**src/rtl/button_event_pkg.sv**
```systemverilog
// Shared types and helpers for the button event decoder.
package button_event_pkg;

  typedef enum logic [1:0] {IDLE, PRESSED, LONG} btn_state_t;

  // 64-bit intermediate so large clock frequencies times milliseconds do not overflow.
  function automatic int unsigned ms_to_cycles(input int unsigned clk_freq,
                                               input int unsigned ms);
    longint unsigned cycles;
    cycles = (64'(clk_freq) * 64'(ms)) / 64'd1000;
    return 32'(cycles);
  endfunction

endpackage

```
**src/rtl/hold_counter.sv**
```systemverilog
// Loadable up-counter with a terminal-match flag against a runtime compare value.
module hold_counter #(
  parameter int unsigned Width = 4
) (
  input  logic             clk,
  input  logic             reset,
  input  logic             load,
  input  logic [Width-1:0] load_val,
  input  logic             incr,
  input  logic [Width-1:0] cmp_val,
  output logic             match
);

  logic [Width-1:0] cnt_q;

  always_ff @(posedge clk) begin
    if (reset) begin
      cnt_q <= '0;
    end else if (load) begin
      cnt_q <= load_val;
    end else if (incr) begin
      cnt_q <= cnt_q + Width'(1);
    end
  end

  assign match = (cnt_q == cmp_val);

endmodule

```
**src/rtl/button_event_decoder.sv**
```systemverilog
// Turns a debounced button level into press/release/long/repeat strobes plus a held level.
// Auto-repeat in the long-press state is built only when BUTTON_AUTO_REPEAT_EN is defined.
module button_event_decoder
  import button_event_pkg::*;
#(
  parameter int unsigned clk_freq  = 25_000_000,
  parameter int unsigned long_ms   = 1000,
  parameter int unsigned repeat_ms = 200
) (
  input  logic clk,
  input  logic reset,
  input  logic btn_level,
  output logic press_pulse,
  output logic release_pulse,
  output logic long_pulse,
  output logic repeat_pulse,
  output logic held
);

  localparam int unsigned long_cycles = ms_to_cycles(clk_freq, long_ms);
`ifdef BUTTON_AUTO_REPEAT_EN
  localparam int unsigned repeat_cycles = ms_to_cycles(clk_freq, repeat_ms);
  localparam int unsigned max_cycles    =
      (long_cycles > repeat_cycles) ? long_cycles : repeat_cycles;
`else
  localparam int unsigned unused_repeat_ms = repeat_ms;
  localparam int unsigned max_cycles       = long_cycles;
`endif
  localparam int unsigned cnt_w = $clog2(max_cycles);

  if (long_cycles < 2) begin : g_long_check
    $error("button_event_decoder: long_cycles must be >= 2");
  end

  localparam logic [cnt_w-1:0] long_cmp = cnt_w'(long_cycles - 1);
`ifdef BUTTON_AUTO_REPEAT_EN
  if (repeat_cycles < 1) begin : g_repeat_check
    $error("button_event_decoder: repeat_cycles must be >= 1");
  end

  localparam logic [cnt_w-1:0] repeat_cmp = cnt_w'(repeat_cycles - 1);
  logic repeat_d;
`endif

  btn_state_t       state_q, state_d;
  logic             cnt_load, cnt_incr, cnt_match;
  logic [cnt_w-1:0] cmp_val;
  logic             press_d, release_d, long_d;

  hold_counter #(
    .Width (cnt_w)
  ) u_hold_counter (
    .clk      (clk),
    .reset    (reset),
    .load     (cnt_load),
    .load_val ('0),
    .incr     (cnt_incr),
    .cmp_val  (cmp_val),
    .match    (cnt_match)
  );

  always_comb begin
    state_d   = state_q;
    cnt_load  = 1'b0;
    cnt_incr  = 1'b0;
    cmp_val   = long_cmp;
    press_d   = 1'b0;
    release_d = 1'b0;
    long_d    = 1'b0;
`ifdef BUTTON_AUTO_REPEAT_EN
    repeat_d  = 1'b0;
`endif
    unique case (state_q)
      IDLE: begin
        if (btn_level) begin
          state_d  = PRESSED;
          cnt_load = 1'b1;
          press_d  = 1'b1;
        end
      end
      PRESSED: begin
        // Release wins over reaching the long threshold in the same cycle.
        if (!btn_level) begin
          state_d   = IDLE;
          cnt_load  = 1'b1;
          release_d = 1'b1;
        end else if (cnt_match) begin
          state_d  = LONG;
          cnt_load = 1'b1;
          long_d   = 1'b1;
        end else begin
          cnt_incr = 1'b1;
        end
      end
      LONG: begin
`ifdef BUTTON_AUTO_REPEAT_EN
        cmp_val = repeat_cmp;
`endif
        if (!btn_level) begin
          state_d   = IDLE;
          cnt_load  = 1'b1;
          release_d = 1'b1;
        end
`ifdef BUTTON_AUTO_REPEAT_EN
        else if (cnt_match) begin
          cnt_load = 1'b1;
          repeat_d = 1'b1;
        end else begin
          cnt_incr = 1'b1;
        end
`endif
      end
      default: begin
        state_d  = IDLE;
        cnt_load = 1'b1;
      end
    endcase
  end

  always_ff @(posedge clk) begin
    if (reset) begin
      state_q       <= IDLE;
      press_pulse   <= 1'b0;
      release_pulse <= 1'b0;
      long_pulse    <= 1'b0;
      held          <= 1'b0;
`ifdef BUTTON_AUTO_REPEAT_EN
      repeat_pulse  <= 1'b0;
`endif
    end else begin
      state_q       <= state_d;
      press_pulse   <= press_d;
      release_pulse <= release_d;
      long_pulse    <= long_d;
      held          <= (state_d != IDLE);
`ifdef BUTTON_AUTO_REPEAT_EN
      repeat_pulse  <= repeat_d;
`endif
    end
  end

`ifndef BUTTON_AUTO_REPEAT_EN
  assign repeat_pulse = 1'b0;
`endif

endmodule

```
**config.mk**
```make
export PLATFORM = asap7
export DESIGN_NAME = button_event_decoder
export DESIGN_NICKNAME = d
export VERILOG_FILES = /design/src/rtl/button_event_pkg.sv /design/src/rtl/hold_counter.sv /design/src/rtl/button_event_decoder.sv
export SDC_FILE = /design/constraint.sdc
export NUM_CORES = 1
export LEC_CHECK = 0
export BUFFER_PORTS_ARGS = -buffer_cell BUFx2_ASAP7_75t_R
export CAP_MARGIN = 20
export CORE_MARGIN = 1
export CORE_UTILIZATION = 55
export CORNER = WC
export CTS_CLUSTER_DIAMETER = 5
export DETAILED_ROUTE_END_ITERATION = 8
export PLACE_DENSITY = 0.76
export SLEW_MARGIN = 20
export SYNTH_ARGS = -nofsm -noshare
export SYNTH_HDL_FRONTEND = slang
export SYNTH_HIERARCHICAL = 1
export SYNTH_MINIMUM_KEEP_SIZE = 0
export SYNTH_SLANG_ARGS = --single-unit
```
**constraint.sdc**
```tcl
# times in ps, capacitances in fF
create_clock -name clk -period 1479 [get_ports clk]
set_input_delay 369.75 -clock clk [delete_from_list [all_inputs] [get_ports clk]]
set_output_delay 369.75 -clock clk [all_outputs]
set_load 3 [all_outputs]
```
# After elaboration in Yosys (flattened, before gate mapping)
# Cells that the tools add are included.
word_totals:
  regBits: 31
  inputBits: 3
  out_inout_bits: 5
  elab_cells: 34
op_classes:
  n_addsub: 1
  eq_ne: 3
  mux: 13
  n_bitwise: 4
  n_reduce_logical: 7
op_table:
  columns: ["cell", "n"]
  rows:
  - ["25-bit by 1-bit adder with 25-bit output (second input constant)", 1]
  - ["25-bit equality test (second input constant)", 1]
  - ["2-bit two-way mux", 4]
  - ["2-bit OR reduction", 4]
  - ["1-bit two-way mux", 7]
  - ["2-bit one-hot mux with 3 select lines", 1]
  - ["1-bit inverter", 4]
  - ["1-bit one-hot mux with 3 select lines", 1]
  - ["3-bit OR reduction", 1]
  - ["2-bit by 1-bit equality test with 1-bit output (second input constant)", 1]
  - ["2-bit equality test (second input constant)", 1]
  - ["2-bit zero test", 1]
  - ["2-bit nonzero test", 1]

# Depth between registers and ports, before layout
# Gate-level depths: netlist (run 1).
logic_depth:
  ltp_word: 5
  depth_mapped: 15

# Hierarchy
# The synthesis (run 1) kept the hierarchy.
by_module_without_submodules:
  columns: ["module", "n_inst", "cells_each", "area_each_um2", "seq_area_each_um2"]
  rows:
  - ["hold_counter", 1, 230, 29.116, 7.290]
  - ["button_event_decoder", 1, 33, 4.068, 1.750]

# Worst setup path after synthesis (run 1)
# No wires, ideal clock.
synth_path:
  kind: "input port to flip-flop"
  start: "input btn_level"
  end: "register u_hold_counter.cnt_q[15]"
  t_arrival_ps: 690.4
  required_time_ps: 1451.4
  path_slack_ps: 761.1
  path_stages: 8
  path_cell_list: "AND4x1 > BUFx6f > INVx1 > OR3x1 > OR4x1 > XOR2x2 > OA211x2 > BUFx2"
synth_between:
  elab_cells_between_ends: 7
  classes_between: "6 x mux; 1 x reduce/logical"
synth_lines:
  columns: ["item", "line_no", "rtl"]
  rows:
  - ["start: declaration", "button_event_decoder.sv:12", "input logic btn_level,"]
  - ["1-bit two-way mux", "button_event_decoder.sv:83", "if (!btn_level) begin"]
  - ["1-bit two-way mux", "button_event_decoder.sv:73", "unique case (state_q)"]
  - ["net cnt_incr", "button_event_decoder.sv:46", "logic cnt_load, cnt_incr, cnt_match;"]
  - ["end signal: assignment", "hold_counter.sv:20", "cnt_q <= load_val;"]
  - ["end signal: assignment", "hold_counter.sv:22", "cnt_q <= cnt_q + Width'(1);"]
  - ["end: declaration", "hold_counter.sv:14", "logic [Width-1:0] cnt_q;"]
# The timed path passes the listed nets, and every way through them passes these cells.
# A chain may end at the register's enable or synchronous reset.

# Final worst setup path (run 1)
layout_path:
  start: "register u_hold_counter.cnt_q[9]"
  end: "register u_hold_counter.cnt_q[19]"
layout_between:
  elab_chain_len: 5
  elab_cells_between_ends: 9
  classes_between: "1 x add/sub; 1 x eq/ne; 6 x mux; 1 x reduce/logical"
layout_lines:
  columns: ["item", "line_no", "rtl"]
  rows:
  - ["25-bit equality test", "hold_counter.sv:26", "assign match = (cnt_q == cmp_val);"]
  - ["net cnt_match", "button_event_decoder.sv:46", null]
  - ["1-bit two-way mux", "button_event_decoder.sv:87", "end else if (cnt_match) begin"]
  - ["1-bit two-way mux", "button_event_decoder.sv:83", null]
  - ["1-bit one-hot mux with 3 select lines", "button_event_decoder.sv:73", null]
  - ["net cnt_load", "button_event_decoder.sv:46", null]
  - ["2-bit OR reduction (no source line)", null, null]
# The timed path passes the listed nets, and every way through them passes these cells.

==> flow_summary.ini, run 1 <==
[outcome]
status = completed

[detailed_routing]
detail-route-antenna-nets = 0
drtIter0Drc = 54
viasPerCell = 6.16
routed-wl-m4_um = 32
wl_um = 524
wl_m2_um = 212
dr.pass1.iters = 3
vias = 2223
drc = 0
m3_length_um = 269
wl_per_cell_um = 1.45

[synthesis]
syn_inst = 263
yosysWarnings = 33
synth_seq_cells = 31
synth.distinct_cells = 33
seq_area_frac_synth = 0.272
syn_area_sq_um = 33.2
syn_area_per_cell_sq_um = 0.126

[sta]
fmax_mhz = 1200
hold_viol_final = 0
final.min_clock_period_ps = 831
finalSetupViolations = 0
worstMarginPinSlew_ps = 238
slew-limit-headroom = 0.256
tns_ps = 0
post-route-period-util = 0.562
finClkSkew_ps = 9.51
drv_slew = 0
rsz0062_at_grt = false

[setup_path]
crit_required_ps = 1556
crit_type = register to register
reg2reg_slack_ps = 648
r2r_cells = 13
crit_fanout = 48
crit_path_start_kind = register
cp-end-kind = register
r2r_end = u_hold_counter/cnt_q[19]
r2r-start = u_hold_counter/cnt_q[9]
arrival_ps = 909
startpoint = u_hold_counter/cnt_q[9]

[final_layout]
design_area_sq_um = 36.1
final_nets = 307
insertedDiodeCount = 0
multiInputGateArea_sq_um = 21.2
finalNonFillerCells = 361
seqCellArea_sq_um = 9.04
final_layout_size_suffix_gt1_frac = 0.275
nFillCells = 328
area_growth_pct = 8.74

[power_and_ir_drop]
p_leak_nw = 346
p_per_area_nw_per_um2 = 1220
vdd_drop_max_uv = 299

[cts]
clk_pin_slew_ps = 53
post_cts_resized = 0
cts_buffers = 5
postCtsSetupRepairBufs = 0
cts_buffer_depth = 2
cts-root-buf = BUFx2
htree_num_levels = 2
cts_tree = done
clock_latency_ps = 78
hold_buffers = 0
cts.sinks = 31

[floorplan]
rows = 28
die_w_um = 9.77
floorplan.initialDensity = 0.568
dieArea_sq_um = 95.4
die_h_um = 9.77
coreArea_sq_um = 58.4
boundaryPins = 8

[grt]
grt_max_degree = 49
grt_pass1_vias = 2037
track_usage = 0.0696
grt_overflow = 0
grt_pass1_wl_um = 868

[job]
maxCapViolCount = 0

[min_path]
hp-class = register to register
hold_depth = 1
hold_path_startpoint = state_q[0]
hold_end = press_pulse

[placed_design]
dp_cells = 353
post_dp_cell_area_sq_um = 35.5
place.gp.congestion = 0.516
hpwl_um = 379
port_buffers = 6
[where the power goes]
group	switching (mW)	internal, mW
Sequential	0.00210	0.0208
Combinational	0.00421	0.00571
Clock	0.00719	0.00367
[worst max-delay path, cell delays in order, from the launching register on]
cell	delay (ps)
DFFHQNx1	120
XNOR2x2	70
OR4x1	52
OR4x1	58
OR5x1	65
INVx1	26
INVx1	21
AND4x1	46
AOI21x1	25
BUFx3	105
INVx1	65
AND3x1	62
OA211x2	74
AO21x1	35
[cells in the mapped netlist]
master | number | area, sq um
AO22x2 | 1 | 0.146
OAI22x1 | 2 | 0.292
TIELOx1 | 1 | 0.0437
XNOR2x1 | 1 | 0.175
XOR2x2 | 5 | 0.802
INVx3 | 1 | 0.0729
OA211x2 | 2 | 0.233
OR3x1 | 15 | 1.31
AO21x1 | 3 | 0.262
XNOR2x2 | 30 | 4.81
AND2x2 | 7 | 0.612
OR5x1 | 6 | 0.700
OA21x2 | 14 | 1.43
AO32x1 | 7 | 0.816
DFFHQNx1 | 31 | 9.04
AO221x1 | 4 | 0.583
INVx1 | 13 | 0.569
OR4x1 | 21 | 2.14
BUFx2 | 21 | 1.53
NOR2x1 | 22 | 1.92
INVx2 | 1 | 0.0583
NAND2x1 | 14 | 1.22
AO22x1 | 9 | 1.18
BUFx4f | 1 | 0.117
AOI21x1 | 2 | 0.233
OAI21x1 | 6 | 0.700
NOR3x1 | 1 | 0.160
AND3x1 | 7 | 0.612
BUFx6f | 2 | 0.292
OR2x2 | 8 | 0.700
BUFx3 | 3 | 0.262
AND4x1 | 1 | 0.102
TIEHIx1 | 1 | 0.0437
[worst max path at each step]
stage                                to  slack (ps)  cells past startpoint
2_1_floorplan  u_hold_counter/cnt_q[15]         761                      8
3_3_place_gp   u_hold_counter/cnt_q[19]         645                      8
3_5_place_dp   u_hold_counter/cnt_q[19]         634                      8
4_1_cts        u_hold_counter/cnt_q[19]         647                     13
5_1_grt        u_hold_counter/cnt_q[19]         618                     13
6_report       u_hold_counter/cnt_q[19]         648                     13
[layout by cell type (no fill, tap or decap), types with 4 or more instances in the layout]
| cell type | count |
|---|---|
| AND2x2 | 7 |
| AND3x1 | 7 |
| AO221x1 | 4 |
| AO22x1 | 9 |
| AO32x1 | 7 |
| BUFx2 | 12 |
| DFFHQNx1 | 31 |
| INVx1 | 13 |
| NAND2x1 | 14 |
| NOR2x1 | 22 |
| OA21x2 | 14 |
| OAI21x1 | 6 |
| OR2x2 | 8 |
| OR3x1 | 15 |
| OR4x1 | 21 |
| OR5x1 | 6 |
| TIEHIx1 | 20 |
| TIELOx1 | 36 |
| XNOR2x2 | 30 |
| XOR2x2 | 5 |
[per-stage QoR]
step / hold slack [ps] / utilization / setup WS [ps] / power (mW)
2_1_floorplan: 112 / - / 761 / 0.0337
3_3_place_gp: 124 / 0.608 / 645 / 0.0338
3_5_place_dp: 124 / 0.608 / 634 / 0.0339
4_1_cts: 123 / 0.618 / 647 / 0.0440
5_1_grt: 127 / 0.618 / 618 / 0.0454
6_report: 123 / 0.618 / 648 / 0.0440
[kinds of logic (layout without fill, tap and decap cells)]
kind of cell / after synthesis / in the layout / synth area share
buffers and inverters: 42 / 30 / 0.0874
XOR/XNOR: 36 / 36 / 0.174
AO/OA/AOI/OAI: 50 / 50 / 0.177
AND/OR/NAND/NOR: 102 / 102 / 0.286
flip-flops: 31 / 31 / 0.272
other: 2 / 56 / 0.00264
[area by class of cell]
class	count	area share
clock buffer	6	0.0121
clock inverter	2	0.00404
inverter	15	0.0194
multi-input combinational	188	0.586
sequential	31	0.251
tap	56	0.0453
tie	56	0.0679
timing repair buffer	7	0.0145
[layer usage]
layer,global-route usage,vias to the layer above,part of all wire
M1,-,939,-
M2,0.152,1202,0.40
M3,0.148,72,0.51
M4,0.0152,10,0.061
M5,0.0207,0,0.019
M6,0,0,0
M7,0,-,0
[flip-flops by register name (all words and copies together), names as in the netlist]
register              count
u_hold_counter/cnt_q     25
held                      1
release_pulse             1
long_pulse                1
state_q                   2
press_pulse               1
(Power assumes the default switching activity.)
==> inputs of run 2 (changes only) <==
--- a/config.mk
+++ b/config.mk
@@ -5,6 +5,7 @@
 export SDC_FILE = /design/constraint.sdc
 export NUM_CORES = 1
 export LEC_CHECK = 0
+export ABC_AREA = 1
 export BUFFER_PORTS_ARGS = -buffer_cell BUFx2_ASAP7_75t_R
 export CAP_MARGIN = 20
 export CORE_MARGIN = 1
==> constraint.sdc (replaced) <==
# times in ps, capacitances in fF
create_clock -name clk -period 840 [get_ports clk]
set_input_delay 210 -clock clk [delete_from_list [all_inputs] [get_ports clk]]
set_output_delay 210 -clock clk [all_outputs]
set_load 3 [all_outputs]
==> run 2 against run 1 <==
Sequential share of layout area down 3.6 points; setup slack worse by 460 ps; critical path depth up 2; first-iteration DRC count down 35%; sequential cell count unchanged; hold slack worse by 14 ps; register-to-register slack worse by 460 ps; cell count up 18%; total power up 100%; synthesized cell count up 18%; maximum frequency up 27%; largest cell class unchanged.
==> flow_summary.ini, run 2 <==
[synthesis]
syn_area_per_cell_sq_um = 0.122
synth_seq_cells = 31
synth.distinct_cells = 35
synthArstFlopShare = 0
yosysWarnings = 33
synth-main-ff-cell = DFFHQNx1
syn_area_sq_um = 37.8
yosysMostFrequentCell = NOR2x1
seq_area_frac_synth = 0.239
syn_inst = 310
synth.top_cell.area_share = 0.239
synth_commonest_cells = NOR2x1 (43), INVx1 (40), DFFHQNx1 (31), NAND2x1 (30), AOI21x1 (24)
synth_area_leader_cell = DFFHQNx1
synth_area_leaders = DFFHQNx1 (24%), NOR2x1 (9.9%), AOI21x1 (7.4%)

[job]
maxCapViolCount = 0

[sta]
holdWs_ps = 109
slew-limit-headroom = 0.278
worst_slack_ps = 183
hold_viol_final = 0
drv_slew = 0
final.min_clock_period_ps = 657
finClkSkew_ps = 7.42
finalSetupViolations = 0
rsz0062_at_grt = false
fmax_mhz = 1520
tns_ps = 0
worstMarginPinSlew_ps = 231
post-route-period-util = 0.782

[final_layout]
largest_reg_flops = 25
finalNonFillerCells = 427
final_nets = 369
layout_commonest_cell = NOR2x1
final_layout_size_suffix_gt1_frac = 0.191
design_area_sq_um = 42.2
regMostFlops = u_hold_counter/cnt_q
layout_common_cells = NOR2x1 (43), INVx1 (40), TIELOx1 (36)
largestRegisters = u_hold_counter/cnt_q: 25 flops, state_q: 2 flops
area_growth_pct = 11.5
insertedDiodeCount = 0
fin_util = 0.630

[cts]
postCtsSetupRepairBufs = 0
cts_buffer_depth = 2
cts_tree = done
clk_pin_slew_ps = 50
htree_num_levels = 2
cts-root-buf = BUFx2
cts.sinks = 31
post_cts_resized = 0
cts_buffers = 5
hold_buffers = 0
clock_latency_ps = 77

[placed_design]
pre_cts_ws_ps = 198
dp_cells = 419
port_buffers = 6
post_dp_cell_area_sq_um = 41.4
place.gp.congestion = 0.552
hpwl_um = 493

[power_and_ir_drop]
vdd_drop_max_uv = 554
p_total_uw = 88.3
p_leak_nw = 393
p_per_area_nw_per_um2 = 2090

[detailed_routing]
wl_m2_um = 268
m3_length_um = 306
dr.pass1.iters = 3
drc = 0
detail-route-antenna-nets = 0
routed-wl-m4_um = 46
wl_per_cell_um = 1.48
drtIter0Drc = 35
viasPerCell = 6.07
vias = 2591
wl_um = 630

[setup_path]
crit_required_ps = 892
crit_fanout = 12
crit_path_start_kind = register
arrival_ps = 709
crit_type = register to register
cp-end-kind = register

[grt]
grt_max_degree = 25
grt_pass1_vias = 2337
track_usage = 0.0768
grt_pass1_wl_um = 1060
grt_overflow = 0

[outcome]
status = completed

[floorplan]
rows = 30
boundaryPins = 8
coreArea_sq_um = 66.9
floorplan.initialDensity = 0.565
dieArea_sq_um = 106
die_h_um = 10.3
die_w_um = 10.3

[min_path]
hp-class = register to register
==> run 2: final cells by class <==
cell class / count / area (sq um)
tap: 60 / 1.75
timing repair buffer: 8 / 0.583
sequential: 31 / 9.04
clock inverter: 1 / 0.0729
multi-input combinational: 221 / 25.7
clock buffer: 7 / 0.685
tie: 57 / 2.49
inverter: 42 / 1.90
fill: 384 / 24.7
==> run 2: final timing paths <==
check                                              from                        to  slack [ps]  cells past startpoint
worst max register to register  u_hold_counter/cnt_q[6]  u_hold_counter/cnt_q[22]         183                     15
worst min register to register  u_hold_counter/cnt_q[1]   u_hold_counter/cnt_q[1]         109                      1
worst min-delay path            u_hold_counter/cnt_q[1]   u_hold_counter/cnt_q[1]         109                      1
worst max-delay path            u_hold_counter/cnt_q[6]  u_hold_counter/cnt_q[22]         183                     15
==> run 2: cell families (layout without fill, tap and decap cells) <==
kind of cell	after synthesis	after routing	share of synthesized area
compound gates	80	80	0.263
xor+xnor	23	23	0.0979
buf+inv	56	58	0.0802
flops	31	31	0.239
other cells	2	57	0.00231
simple gates	118	118	0.318
==> run 2: power by group <==
group / total, mW / switching [mW] / internal, mW
registers: 0.0418 / 0.00444 / 0.0372
logic: 0.0233 / 0.0126 / 0.0104
clock network: 0.0233 / 0.0126 / 0.0107
total: 0.0883 / 0.0296 / 0.0583
==> run 2: worst max-delay path: stages, from the launching register on <==
cell and delay, ps:
DFFHQNx1 108, INVx1 44, AO22x1 44, NOR2x1 16
AND3x1 26, NAND2x1 20, NOR2x1 27, INVx1 28
NAND2x2 22, NOR2x2 38, NOR2x2 50, NOR2x1 36
BUFx2 78, OA21x2 52, NAND2x1 15, AOI21x1 19
==> run 2: routing by layer <==
layer / share of wire / GRT usage
M4: 0.073 / 0.0183
M7: 0 / 0
M5: 0.014 / 0.0187
M6: 0 / 0
M3: 0.49 / 0.151
M2: 0.43 / 0.183
==> inputs of run 3 (changes only) <==
--- a/config.mk
+++ b/config.mk
@@ -13,7 +13,7 @@
 export CORNER = WC
 export CTS_CLUSTER_DIAMETER = 5
 export DETAILED_ROUTE_END_ITERATION = 8
-export PLACE_DENSITY = 0.76
+export PLACE_DENSITY = 0.79
 export SLEW_MARGIN = 20
 export SYNTH_ARGS = -nofsm -noshare
 export SYNTH_HDL_FRONTEND = slang
==> constraint.sdc (replaced) <==
# times in ps, capacitances in fF
create_clock -name clk -period 580 [get_ports clk]
set_input_delay 145 -clock clk [delete_from_list [all_inputs] [get_ports clk]]
set_output_delay 145 -clock clk [all_outputs]
set_load 3 [all_outputs]
==> run 3 against run 2 <==
Setup slack worse by 160 ps; utilization is 3.4 points higher; global-route usage is 0.28 points higher; routed wire length is 4.0% higher; combinational power is 77% higher.
==> flow_summary.ini, run 3 (same netlist as run 2, synthesis figures left out) <==
[setup_path]
crit_path_start_kind = register
crit_fanout = 19
cpPeakStageDelay_ps = 106
arrival_ps = 613
r2r-start = u_hold_counter/cnt_q[24]
critPathTopFamily = simple AND/OR/NAND/NOR gates
crit_top_cell = NOR2x2
r2r_end = u_hold_counter/cnt_q[1]
critPathSlowestCell = DFFHQNx1
r2r_cells = 13
worst-path-buf-inv = 2
path_cells = XNOR2x2, OR4x1, NOR2x1, NAND2x1, NOR2x1, INVx1, NAND2x2, NOR2x2, NOR2x2, NOR2x2, BUFx6f, AO21x1, AOI221x1
reg2reg_slack_ps = 21
crit_required_ps = 634
cp-end-kind = register
crit_type = register to register

[detailed_routing]
viasPerCell = 5.82
wl_per_cell_um = 1.44
drc = 0
wl_m2_um = 254
routed-wl-m4_um = 49
dr.pass1.iters = 2
vias = 2647
m3_length_um = 343
drtIter0Drc = 29
detail-route-antenna-nets = 0
wl_um = 655

[grt]
grt_overflow = 0
grt_pass1_vias = 2489
grt_pass1_wl_um = 1110
grt_max_degree = 20
track_usage = 0.0796

[sta]
slew-limit-headroom = 0.576
tns_ps = 0
finalSetupViolations = 0
hold_viol_final = 0
holdWs_ps = 114
post-route-period-util = 0.963
worstMarginPinSlew_ps = 136
rsz0062_at_grt = true
final.min_clock_period_ps = 559
finClkSkew_ps = 8.67
fmax_mhz = 1790
drv_slew = 0

[floorplan]
die_w_um = 10.3
die_h_um = 10.3
floorplan.initialDensity = 0.565
dieArea_sq_um = 106
rows = 30
coreArea_sq_um = 66.9
boundaryPins = 8

[final_layout]
insertedDiodeCount = 0
multiInputGateArea_sq_um = 25.7
area_growth_pct = 17.6
largestRegisters = u_hold_counter/cnt_q: 25 flops, state_q: 2 flops
final_nets = 397
largest_reg_flops = 25
seqCellArea_sq_um = 9.04
layout_commonest_cell = NOR2x1
nFillCells = 385
layout_common_cells = NOR2x1 (42), INVx1 (38), BUFx2 (38)
regMostFlops = u_hold_counter/cnt_q
final_layout_size_suffix_gt1_frac = 0.256

[min_path]
hold_end = u_hold_counter/cnt_q[6]
hold_path_startpoint = u_hold_counter/cnt_q[6]
hold_depth = 3
hp-class = register to register

[cts]
cts_tree = done
clk_pin_slew_ps = 52
clock_latency_ps = 78
cts_buffer_depth = 2
htree_num_levels = 2
cts-root-buf = BUFx2
hold_buffers = 0
cts.sinks = 31
cts_buffers = 5

[power_and_ir_drop]
p_per_area_nw_per_um2 = 2960
vdd_drop_max_uv = 1270
p_leak_nw = 434

[placed_design]
port_buffers = 6
hpwl_um = 524
place.gp.congestion = 0.540

[outcome]
status = completed

[job]
maxCapViolCount = 0
## run 3: cell types whose count changed in the layout (fill, tap and decap cells not counted), sizes merged
cell  change
BUF      +28
## run 3: routing by layer
| metal | GRT usage | part of all wire | vias up |
|---|---|---|---|
| M3 | 0.167 | 0.52 | 83 |
| M5 | 0.0113 | 0.011 | 0 |
| M4 | 0.0243 | 0.075 | 7 |
| M6 | 0 | 0 | 0 |
| M7 | 0 | 0 | - |
| M2 | 0.180 | 0.39 | 1434 |
| M1 | - | - | 1123 |
## run 3: report_power, final
part	switching [mW]	internal, mW
Clock	0.0183	0.0156
Combinational	0.0232	0.0178
Sequential	0.00258	0.0539
Total	0.0441	0.0872
## run 3: how the worst max path moves through the flow
stage / startpoint / to / slack, ps / depth (start not counted)
detailed placement: u_hold_counter/cnt_q[24] / u_hold_counter/cnt_q[22] / 18 / 14
floorplan: u_hold_counter/cnt_q[19] / u_hold_counter/cnt_q[22] / 4 / 14
global route: u_hold_counter/cnt_q[24] / u_hold_counter/cnt_q[1] / -1 / 13
finish: u_hold_counter/cnt_q[24] / u_hold_counter/cnt_q[1] / 21 / 13
global placement: u_hold_counter/cnt_q[7] / u_hold_counter/cnt_q[22] / 25 / 15
CTS: u_hold_counter/cnt_q[7] / u_hold_counter/cnt_q[19] / 6 / 15
## run 3: area by class of cell
type                            count  area share
Clock inverter                      1     0.00164
Inverter                           42      0.0433
Clock buffer                        7      0.0154
Timing Repair Buffer               36      0.0626
Sequential cell                    31       0.203
Tap cell                           60      0.0393
Multi-Input combinational cell    221       0.578
Tie cell                           57      0.0561
## run 3: what timing repair did
action,4_1_cts,5_1_grt
setup buffers,0,0
gates resized for setup,0,4
endpoints found under the hold margin,0,0
endpoints found under the setup margin,0,6
## run 3: stage by stage
| stage | area [sq um] | instances | worst slack, ps | power (mW) | util |
|---|---|---|---|---|---|
| floorplan | 40.3 | 365 | 3.98 | 0.0932 | - |
| global placement | 43.6 | 447 | 25.1 | 0.0993 | 0.651 |
| detailed placement | 43.6 | 447 | 17.6 | 0.0996 | 0.651 |
| CTS | 44.3 | 455 | 5.82 | 0.132 | 0.663 |
| global route | 44.5 | 455 | -1.41 | 0.136 | 0.664 |
| finish | 44.5 | 455 | 21.2 | 0.132 | 0.664 |
## run 3: worst min-delay path, delay by kind of cell (launching register included)
family,cells,cell delay (ps)
AO/OA/AOI/OAI,2,35
buffers and inverters,1,24
flip-flops,1,83
